[config.mk]
export PLATFORM = ihp-sg13g2
export DESIGN_NAME = rgbstr_sync_gen
export DESIGN_NICKNAME = d
export VERILOG_FILES = /design/src/rtl/rgbstr_sync_gen_pkg.sv /design/src/rtl/rgbstr_sync_gen_mod_counter.sv /design/src/rtl/rgbstr_sync_gen.sv
export SDC_FILE = /design/constraint.sdc
export NUM_CORES = 1
export LEC_CHECK = 0
export BUFFER_PORTS_ARGS = -buffer_cell sg13g2_buf_2
export CAP_MARGIN = 20
export CORE_MARGIN = 25
export CORE_UTILIZATION = 60
export CTS_BUF_LIST = sg13g2_buf_8 sg13g2_buf_16
export DETAILED_ROUTE_END_ITERATION = 7
export HOLD_SLACK_MARGIN = 0.05
export PLACE_DENSITY = 0.95
export SLEW_MARGIN = 25
export SYNTH_ARGS = -nofsm -noshare
export SYNTH_HDL_FRONTEND = slang
export SYNTH_HIERARCHICAL = 1
export SYNTH_SLANG_ARGS = --single-unit
[constraint.sdc]
create_clock -name px_clk -period 2.9 [get_ports px_clk]
set_clock_uncertainty 0.1 [all_clocks]
set_input_delay 0.29 -clock px_clk [delete_from_list [all_inputs] [get_ports px_clk]]
set_output_delay 0.29 -clock px_clk [all_outputs]
set_load 0.1 [all_outputs]
[src/rtl/rgbstr_sync_gen_pkg.sv]
// rgbstr_sync_gen_pkg
// Shared definitions for the RGB stream overlay pipeline:
//   - rgbstr_t : layout of the 26-bit stream word. Fields are listed MSB first,
//                giving B(25) G(24) R(23) XC(22:13) YC(12:3) HS(2) VS(1) Active(0).
//   - DEF_*    : default 640x480@60 timing constants.
//   - CNT_W    : width of the pixel and line counters.
//   - in_window: half-open range test used for the sync pulses.
package rgbstr_sync_gen_pkg;

    localparam int CNT_W     = 10;
    localparam int MAX_TOTAL = 1 << CNT_W;

    localparam int DEF_H_VIS  = 640;
    localparam int DEF_H_FP   = 16;
    localparam int DEF_H_SYNC = 96;
    localparam int DEF_H_BP   = 48;
    localparam int DEF_V_VIS  = 480;
    localparam int DEF_V_FP   = 10;
    localparam int DEF_V_SYNC = 2;
    localparam int DEF_V_BP   = 33;

    typedef struct packed {
        logic             b;
        logic             g;
        logic             r;
        logic [CNT_W-1:0] xc;
        logic [CNT_W-1:0] yc;
        logic             hs;
        logic             vs;
        logic             active;
    } rgbstr_t;

    // True when lo <= c < hi.
    function automatic logic in_window(input logic [CNT_W-1:0] c, input int lo, input int hi);
        return (int'(c) >= lo) && (int'(c) < hi);
    endfunction

endpackage

[src/rtl/rgbstr_sync_gen_mod_counter.sv]
// rgbstr_sync_gen_mod_counter
// Modulo-N counter with an enable and a wrap flag.
// Ports:
//   clk     in   clock
//   reset_n in   synchronous active-low reset, clears the count
//   en      in   advance the count this cycle
//   count   out  current count, 0..MODULUS-1
//   wrap    out  high when enabled at MODULUS-1, i.e. the count returns to 0 on this edge
module rgbstr_sync_gen_mod_counter #(
    parameter int MODULUS = 800,
    parameter int WIDTH   = 10
) (
    input  logic             clk,
    input  logic             reset_n,
    input  logic             en,
    output logic [WIDTH-1:0] count,
    output logic             wrap
);

    localparam logic [WIDTH-1:0] LAST = WIDTH'(MODULUS - 1);

    // The wrap flag is combinational so a cascaded counter sees it in the same cycle.
    assign wrap = en && (count == LAST);

    always_ff @(posedge clk) begin
        if (!reset_n) begin
            count <= '0;
        end else if (en) begin
            count <= wrap ? '0 : count + 1'b1;
        end
    end

endmodule

[src/rtl/rgbstr_sync_gen.sv]
// rgbstr_sync_gen
// Head-of-chain timing generator for the text overlay pipeline. It runs free
// horizontal/vertical counters and emits one registered stream word per pixel
// clock, with RGB preloaded with the background colour inside the visible area.
// Ports:
//   px_clk      in   pixel clock (only clock)
//   reset_n     in   synchronous active-low reset
//   bg_color    in   background colour {B,G,R}
//   RGBStr_o    out  stream word {B,G,R,XC,YC,HS,VS,Active}
//   frame_start out  high while the output word is pixel (0,0)
//   frame_cnt   out  completed-frame count, wraps 255 -> 0
module rgbstr_sync_gen
    import rgbstr_sync_gen_pkg::*;
#(
    parameter int h_vis  = DEF_H_VIS,
    parameter int h_fp   = DEF_H_FP,
    parameter int h_sync = DEF_H_SYNC,
    parameter int h_bp   = DEF_H_BP,
    parameter int v_vis  = DEF_V_VIS,
    parameter int v_fp   = DEF_V_FP,
    parameter int v_sync = DEF_V_SYNC,
    parameter int v_bp   = DEF_V_BP,
    parameter bit hs_pol = 1'b0,
    parameter bit vs_pol = 1'b0
) (
    input  logic        px_clk,
    input  logic        reset_n,
    input  logic [2:0]  bg_color,
    output logic [25:0] RGBStr_o,
    output logic        frame_start,
    output logic [7:0]  frame_cnt
);

    localparam int HT = h_vis + h_fp + h_sync + h_bp;
    localparam int VT = v_vis + v_fp + v_sync + v_bp;

    // The counters are CNT_W bits wide, so a longer line or frame cannot be represented.
    generate
        if (HT > MAX_TOTAL || VT > MAX_TOTAL) begin : g_bad_timing
            $fatal(1, "rgbstr_sync_gen: line or frame total exceeds counter range");
        end
    endgenerate

    logic [CNT_W-1:0] hc;
    logic [CNT_W-1:0] vc;
    logic             h_wrap;
    logic             v_wrap;
    logic             wrap_d;
    rgbstr_t          word_next;
    rgbstr_t          word_q;
    logic             active;

    rgbstr_sync_gen_mod_counter #(
        .MODULUS (HT),
        .WIDTH   (CNT_W)
    ) u_h_counter (
        .clk     (px_clk),
        .reset_n (reset_n),
        .en      (1'b1),
        .count   (hc),
        .wrap    (h_wrap)
    );

    // The line counter only advances when the pixel counter wraps, so its wrap
    // flag marks the last pixel of the last line.
    rgbstr_sync_gen_mod_counter #(
        .MODULUS (VT),
        .WIDTH   (CNT_W)
    ) u_v_counter (
        .clk     (px_clk),
        .reset_n (reset_n),
        .en      (h_wrap),
        .count   (vc),
        .wrap    (v_wrap)
    );

    // Build the word for the current counter position. XC/YC carry raw counts
    // in blanking too, so downstream compare logic needs no special case.
    always_comb begin
        word_next        = '0;
        active           = in_window(hc, 0, h_vis) && in_window(vc, 0, v_vis);
        word_next.active = active;
        word_next.hs     = in_window(hc, h_vis + h_fp, h_vis + h_fp + h_sync) ? hs_pol : ~hs_pol;
        word_next.vs     = in_window(vc, v_vis + v_fp, v_vis + v_fp + v_sync) ? vs_pol : ~vs_pol;
        word_next.xc     = hc;
        word_next.yc     = vc;
        {word_next.b, word_next.g, word_next.r} = active ? bg_color : 3'b000;
    end

    // Output register. wrap_d delays the frame wrap by one cycle so frame_cnt
    // steps on the same edge that registers pixel (0,0) of the new frame,
    // while the (0,0) that follows a reset does not count as a completed frame.
    always_ff @(posedge px_clk) begin
        if (!reset_n) begin
            word_q        <= '0;
            word_q.hs     <= ~hs_pol;
            word_q.vs     <= ~vs_pol;
            frame_start   <= 1'b0;
            frame_cnt     <= '0;
            wrap_d        <= 1'b0;
        end else begin
            word_q        <= word_next;
            frame_start   <= (hc == '0) && (vc == '0);
            wrap_d        <= v_wrap;
            if (wrap_d) begin
                frame_cnt <= frame_cnt + 1'b1;
            end
        end
    end

    assign RGBStr_o = word_q;

endmodule

==> results.tsv, run 1 <==
metric	value	unit
drv_cap	0	
final_common_cell	tiehi	
gp_congestion	0.555	
fin_crit_sh	64.3	%
dr.pass1.iters	4	
grt_setup_unrepaired	no	
overflow	0	
tapCellCount	0	
port-buffer-count	39	
r2r_setup_slack	1.04	ns
vias_per_cell	5.62	
p_leak	0.142	µW
hpwl	6.13	mm
track_usage	6.11	%
fin_hold_ws	0.170	ns
layout_common_cells	60 x tiehi, 56 x dfrbpq_1, 39 x buf_2, 30 x and2_1, 22 x nor2_1	
syn_inst	218	
area_growth	21.7	%
n_antenna_cell	0	
clkSinkCount	56	
tightest_slew	0.318	ns
yosysUniqueCellTypes	31	
routed_wl	7.92	mm
rr_startpoint	u_h_counter/count[8]	
grt_first_pass_wirelength	12.0	mm
antenna_found_initial	0	
fanout_violations	0	
antenna_left	0	
num_rows	22	
synth-seq-cells	56	
worstPathArrival	1.82	ns
drt_iter0_drc	214	
setup_viol	0	
reg2reg_depth	7	
core	7070	µm²
worstSetupPathType	reg2reg	
cts_setup_buffers	0	
initial_utilization	62.1	%
drc	0	
vias	1814	
cts_tree	done	
wl_per_cell	24.5	µm
cts_resized	0	
ys_seq_area_share	62.5	%
cts_hold_buf	0	
yosys_warnings	5	
finalPower	1500	µW
end_kind	flop	
fmax	537	MHz
layout_min_cycle_time	1.86	ns
grt_max_degree	9	
netlist_area	4390	µm²
peakVddDrop	1.66	mV
ctsHtreeMaxLevel	3	
crit_start	u_h_counter/count[8]	
cp-start-kind	flop	
setup_tns	0	ns
drive_above_1_share	16.7	%
clk_latency	0.17	ns
chipHeight	136	µm
io_pins	40	
final_hold_viol_count	0	
powerDensity	281	nW/µm²
crit_fanout	7	
cts_buffers	9	
die_x	136	µm
root_buffer	buf_8	
hold_class	in2reg	
critPathCapture	u_v_counter/count[6]	
grt_pass1_vias	1709	
slew_headroom	87.3	%
dieArea	18400	µm²
avgSynthCellArea	20.1	µm²
fin_nets	330	
r2r_end	u_v_counter/count[6]	
post-place-ws	1.10	ns
status	complete, no violations	
maxSlewViolCount	0	
cp_data_required_time	2.85	ns
cts_buffer_depth	2	
clkSlewWorstSetupHoldPaths	0.03	ns
setup_ws	1.04	ns
## cells by family (layout without fill, tap and decap cells)
family | count (synthesis) | after routing | synth area share, %
simple gates | 113 | 113 | 24.5
flops | 56 | 56 | 62.5
xor+xnor | 24 | 24 | 7.93
buf+inv | 12 | 60 | 2.36
compound gates | 10 | 10 | 2.19
other cells | 3 | 60 | 0.496
## through the flow
step | area [µm²] | instances | utilization (%)
after floorplan | 4800 | 275 | -
after global placement | 5130 | 314 | 72.6
after CTS | 5340 | 323 | 75.6
after global routing | 5340 | 323 | 75.6
after detailed placement | 5130 | 314 | 72.6
final | 5340 | 323 | 75.6
## area by class of cell
| cell class | count | area [µm²] |
|---|---|---|
| flip-flops and latches | 56 | 2740 |
| fillers | 271 | 1720 |
| multi-input cells | 147 | 1520 |
| tie cells | 60 | 435 |
| repair buffers | 45 | 397 |
| clock buffers | 9 | 212 |
| inverters | 6 | 32.7 |
## worst min path at each step
stage,cells past startpoint,slack (ns),from,end
2_1_floorplan,1,0.19,u_v_counter/count[7],RGBStr_o[10]
3_3_place_gp,2,0.20,frame_cnt[7],frame_cnt[7]
3_5_place_dp,2,0.23,frame_cnt[7],frame_cnt[7]
4_1_cts,2,0.16,bg_color[0],RGBStr_o[23]
5_1_grt,2,0.16,bg_color[0],RGBStr_o[23]
6_report,2,0.17,bg_color[0],RGBStr_o[23]
## Yosys cell counts (all sizes together)
cell     n  share of area, %
xnor2   13               4.3
tiehi    3              0.50
nand3b   1              0.29
buf      6               1.6
and4     2              0.66
inv      6              0.74
nor3     5               1.0
or4      1              0.33
nor2b    3              0.62
nand2b   2              0.41
and2    31               6.4
or3      5               1.5
nor2    22               3.6
or2      4              0.83
nand2   11               1.9
nand4    8               2.0
o21ai    5               1.0
dfrbpq  56                62
nand3    9               1.9
nor4     7               2.5
and3     2              0.58
a221oi   1              0.33
a21oi    4              0.83
xor2    11               3.6
## critical path: stages (launching register included)
cell and delay, ns:
dfrbpq_1 0.24, nor2b_1 0.13, nand4_1 0.21, nor2_1 0.25
nand3_1 0.34, nor3_1 0.21, xor2_1 0.16, and2_1 0.11
## registers in the layout, indices dropped and copies added, names as in the netlist
register / count
RGBStr_o: 26
frame_cnt: 8
frame_start: 1
u_h_counter/count: 10
u_v_counter/count: 10
wrap_d: 1
## where the power goes
part | internal [µW] | switching [µW]
combinational | 10.6 | 44.6
sequential | 1050 | 4.38
clock | 228 | 165
## layer usage
metal	up-vias	global-route usage (%)	routed length [µm]
Metal1	929	-	-
Metal2	829	17.5	4550
Metal3	56	7.91	3020
Metal4	0	0.230	354
Metal5	-	0	0
Note: power is estimated with default switching activity, not from simulation.
==> run 2, diff against run 1 <==
--- a/config.mk
+++ b/config.mk
@@ -5,14 +5,15 @@
 export SDC_FILE = /design/constraint.sdc
 export NUM_CORES = 1
 export LEC_CHECK = 0
+export ABC_AREA = 1
 export BUFFER_PORTS_ARGS = -buffer_cell sg13g2_buf_2
 export CAP_MARGIN = 20
 export CORE_MARGIN = 25
-export CORE_UTILIZATION = 60
+export CORE_UTILIZATION = 56
 export CTS_BUF_LIST = sg13g2_buf_8 sg13g2_buf_16
 export DETAILED_ROUTE_END_ITERATION = 7
 export HOLD_SLACK_MARGIN = 0.05
-export PLACE_DENSITY = 0.95
+export PLACE_DENSITY = 0.92
 export SLEW_MARGIN = 25
 export SYNTH_ARGS = -nofsm -noshare
 export SYNTH_HDL_FRONTEND = slang
==> constraint.sdc (replaced) <==
create_clock -name px_clk -period 1.9 [get_ports px_clk]
set_clock_uncertainty 0.1 [all_clocks]
set_input_delay 0.19 -clock px_clk [delete_from_list [all_inputs] [get_ports px_clk]]
set_output_delay 0.19 -clock px_clk [all_outputs]
set_load 0.1 [all_outputs]
==> run 2 against run 1 <==
Against the previous run:
- sequential share of layout area shrank 0.38 points
- critical endpoint is now u_v_counter/count[9]
- largest power group unchanged
- non-clock buffer count is 1 lower
- wire length fell by 5.3%
- cell area is 0.75% higher
- count of clock-buffer cells in the layout stayed put
==> results.tsv, run 2 <==
metric	value	unit
dr.pass1.iters	4	
vias_per_cell	5.13	
core	7640	µm²
root_buffer	buf_8	
synth_area_leaders	dfrbpq_1 63%, nand2_1 6.1%, inv_1 5.2%	
n_antenna_cell	0	
vias	1867	
cts_resized	0	
netlist_top_cells_count	56 x dfrbpq_1, 42 x inv_1, 37 x nand2_1	
drc	0	
post_layout_nonfiller_instances	364	
grt_first_pass_wirelength	12.0	mm
initial_utilization	57.3	%
setup_tns	0	ns
tapCellCount	0	
fanout_violations	0	
worstPathArrival	1.61	ns
chipHeight	138	µm
avgSynthCellArea	17.2	µm²
grt_setup_unrepaired	no	
synth_most_common_cell	dfrbpq_1	
drv_cap	0	
cts_buffer_depth	2	
synth-seq-cells	56	
crit_cells	9	
crit_fanout	8	
io_pins	40	
crit_start	u_h_counter/count[8]	
syn_inst	255	
grt_max_degree	9	
wl_metal3	2.86	mm
hold_class	in2reg	
crit_buf_inv	0	
path_cells	nor2b_1 -> nand4_1 -> nor2_1 -> nor2b_2 -> nand4_1 -> nor3_2 -> nand2_2 -> nand2b_2 -> nor2b_2	
clkSinkCount	56	
tightest_slew	0.245	ns
end_kind	flop	
grt_pass1_vias	1902	
dpl.cell_count	355	
cp_slowest_cell	dfrbpq_1	
fin_crit_sh	87.0	%
fin_hold_ws	0.0691	ns
cts_setup_buffers	0	
antenna_found_initial	0	
final_common_cell	tiehi	
p_leak	0.172	µW
gp_congestion	0.528	
critPathCapture	u_v_counter/count[9]	
num-fill-cells	342	
track_usage	5.53	%
powerDensity	425	nW/µm²
dieArea	19200	µm²
cts_hold_buf	0	
cp_data_required_time	1.85	ns
yosysUniqueCellTypes	24	
cts_tree	done	
clk_latency	0.17	ns
largest_reg_flops	26	
r2r_end	u_v_counter/count[9]	
yosys.area.top_type	dfrbpq_1	
netlist_area	4380	µm²
final_hold_viol_count	0	
antenna_left	0	
setup_viol	0	
layout_min_cycle_time	1.65	ns
design_area	5380	µm²
peakVddDrop	4.77	mV
crit_path_max_incr_delay	0.26	ns
wl_per_cell	20.6	µm
num_rows	23	
drive_above_1_share	18.4	%
route.metal4.wl	413	µm
overflow	0	
cts_buffers	9	
synth_flop_cell	dfrbpq_1	
die_x	138	µm
ys_seq_area_share	62.7	%
rr_startpoint	u_h_counter/count[8]	
yosys_warnings	5	
status	complete, no violations	
hpwl	5.86	mm
ctsHtreeMaxLevel	3	
worstSetupPathType	reg2reg	
area_growth	23.0	%
reg2reg_depth	9	
r2r_setup_slack	0.25	ns
top_layer_used	Metal4	
routed_wl	7.50	mm
port-buffer-count	39	
clkSlewWorstSetupHoldPaths	0.03	ns
critPathTopFamily	simple AND/OR/NAND/NOR gates	
slew_headroom	90.2	%
finalPower	2290	µW
synth_top_area_share	62.7	%
cp-start-kind	flop	
dpl_cell_area	5170	µm²
wl_metal2	4.23	mm
fmax	605	MHz
maxSlewViolCount	0	
layout_common_cells	62 x tiehi, 56 x dfrbpq_1, 42 x inv_1, 39 x buf_2, 37 x nand2_1	
drt_iter0_drc	120	
fin_nets	371	
## run 2: worst min path at each step
stage | from | cells past startpoint | end
after global routing | bg_color[2] | 2 | RGBStr_o[25]
after detailed placement | u_v_counter/count[6] | 2 | RGBStr_o[9]
after global placement | u_v_counter/count[6] | 2 | RGBStr_o[9]
after floorplan | u_v_counter/count[6] | 2 | RGBStr_o[9]
after CTS | bg_color[2] | 2 | RGBStr_o[25]
final | bg_color[2] | 2 | RGBStr_o[25]
## run 2: layout make-up
class                           count  area, µm²  share of cell area [%]
Inverter                           43        236                    4.38
Clock buffer                        9        212                    3.94
Tie cell                           62        450                    8.36
Timing Repair Buffer               44        390                    7.25
Multi-Input combinational cell    150       1350                    25.1
Sequential cell                    56       2740                    51.0
## run 2: cells by family (layout without fill, tap and decap cells)
group                     after synthesis  count (layout)  synth area share (%)
AOI/OAI and AO/OA                       7               7                  1.45
buffers and inverters                  46              96                  5.93
other                                   3              62                 0.498
DFF                                    56              56                  62.7
and+or+nand+nor                       142             142                  29.1
xor gates and xnor gates                1               1                 0.332
## run 2: through the flow
step,setup slack (ns),utilization [%]
global placement,0.399,67.7
detailed placement,0.313,67.7
finish,0.248,70.5
CTS,0.275,70.5
global route,0.0967,70.5
floorplan,0.364,-
## run 2: report_power, final
| group | switching [µW] | total (µW) | internal [µW] |
|---|---|---|---|
| Clock | 253 | 602 | 348 |
| Combinational | 63.6 | 78.6 | 15.0 |
| Sequential | 4.35 | 1610 | 1600 |
| Total | 321 | 2290 | 1960 |
## run 2: per-layer routing
metal | vias up | GRT usage, %
Metal2 | 798 | 15.3
Metal4 | 0 | 0.189
Metal1 | 1004 | -
Metal3 | 65 | 7.52
Metal5 | - | 0
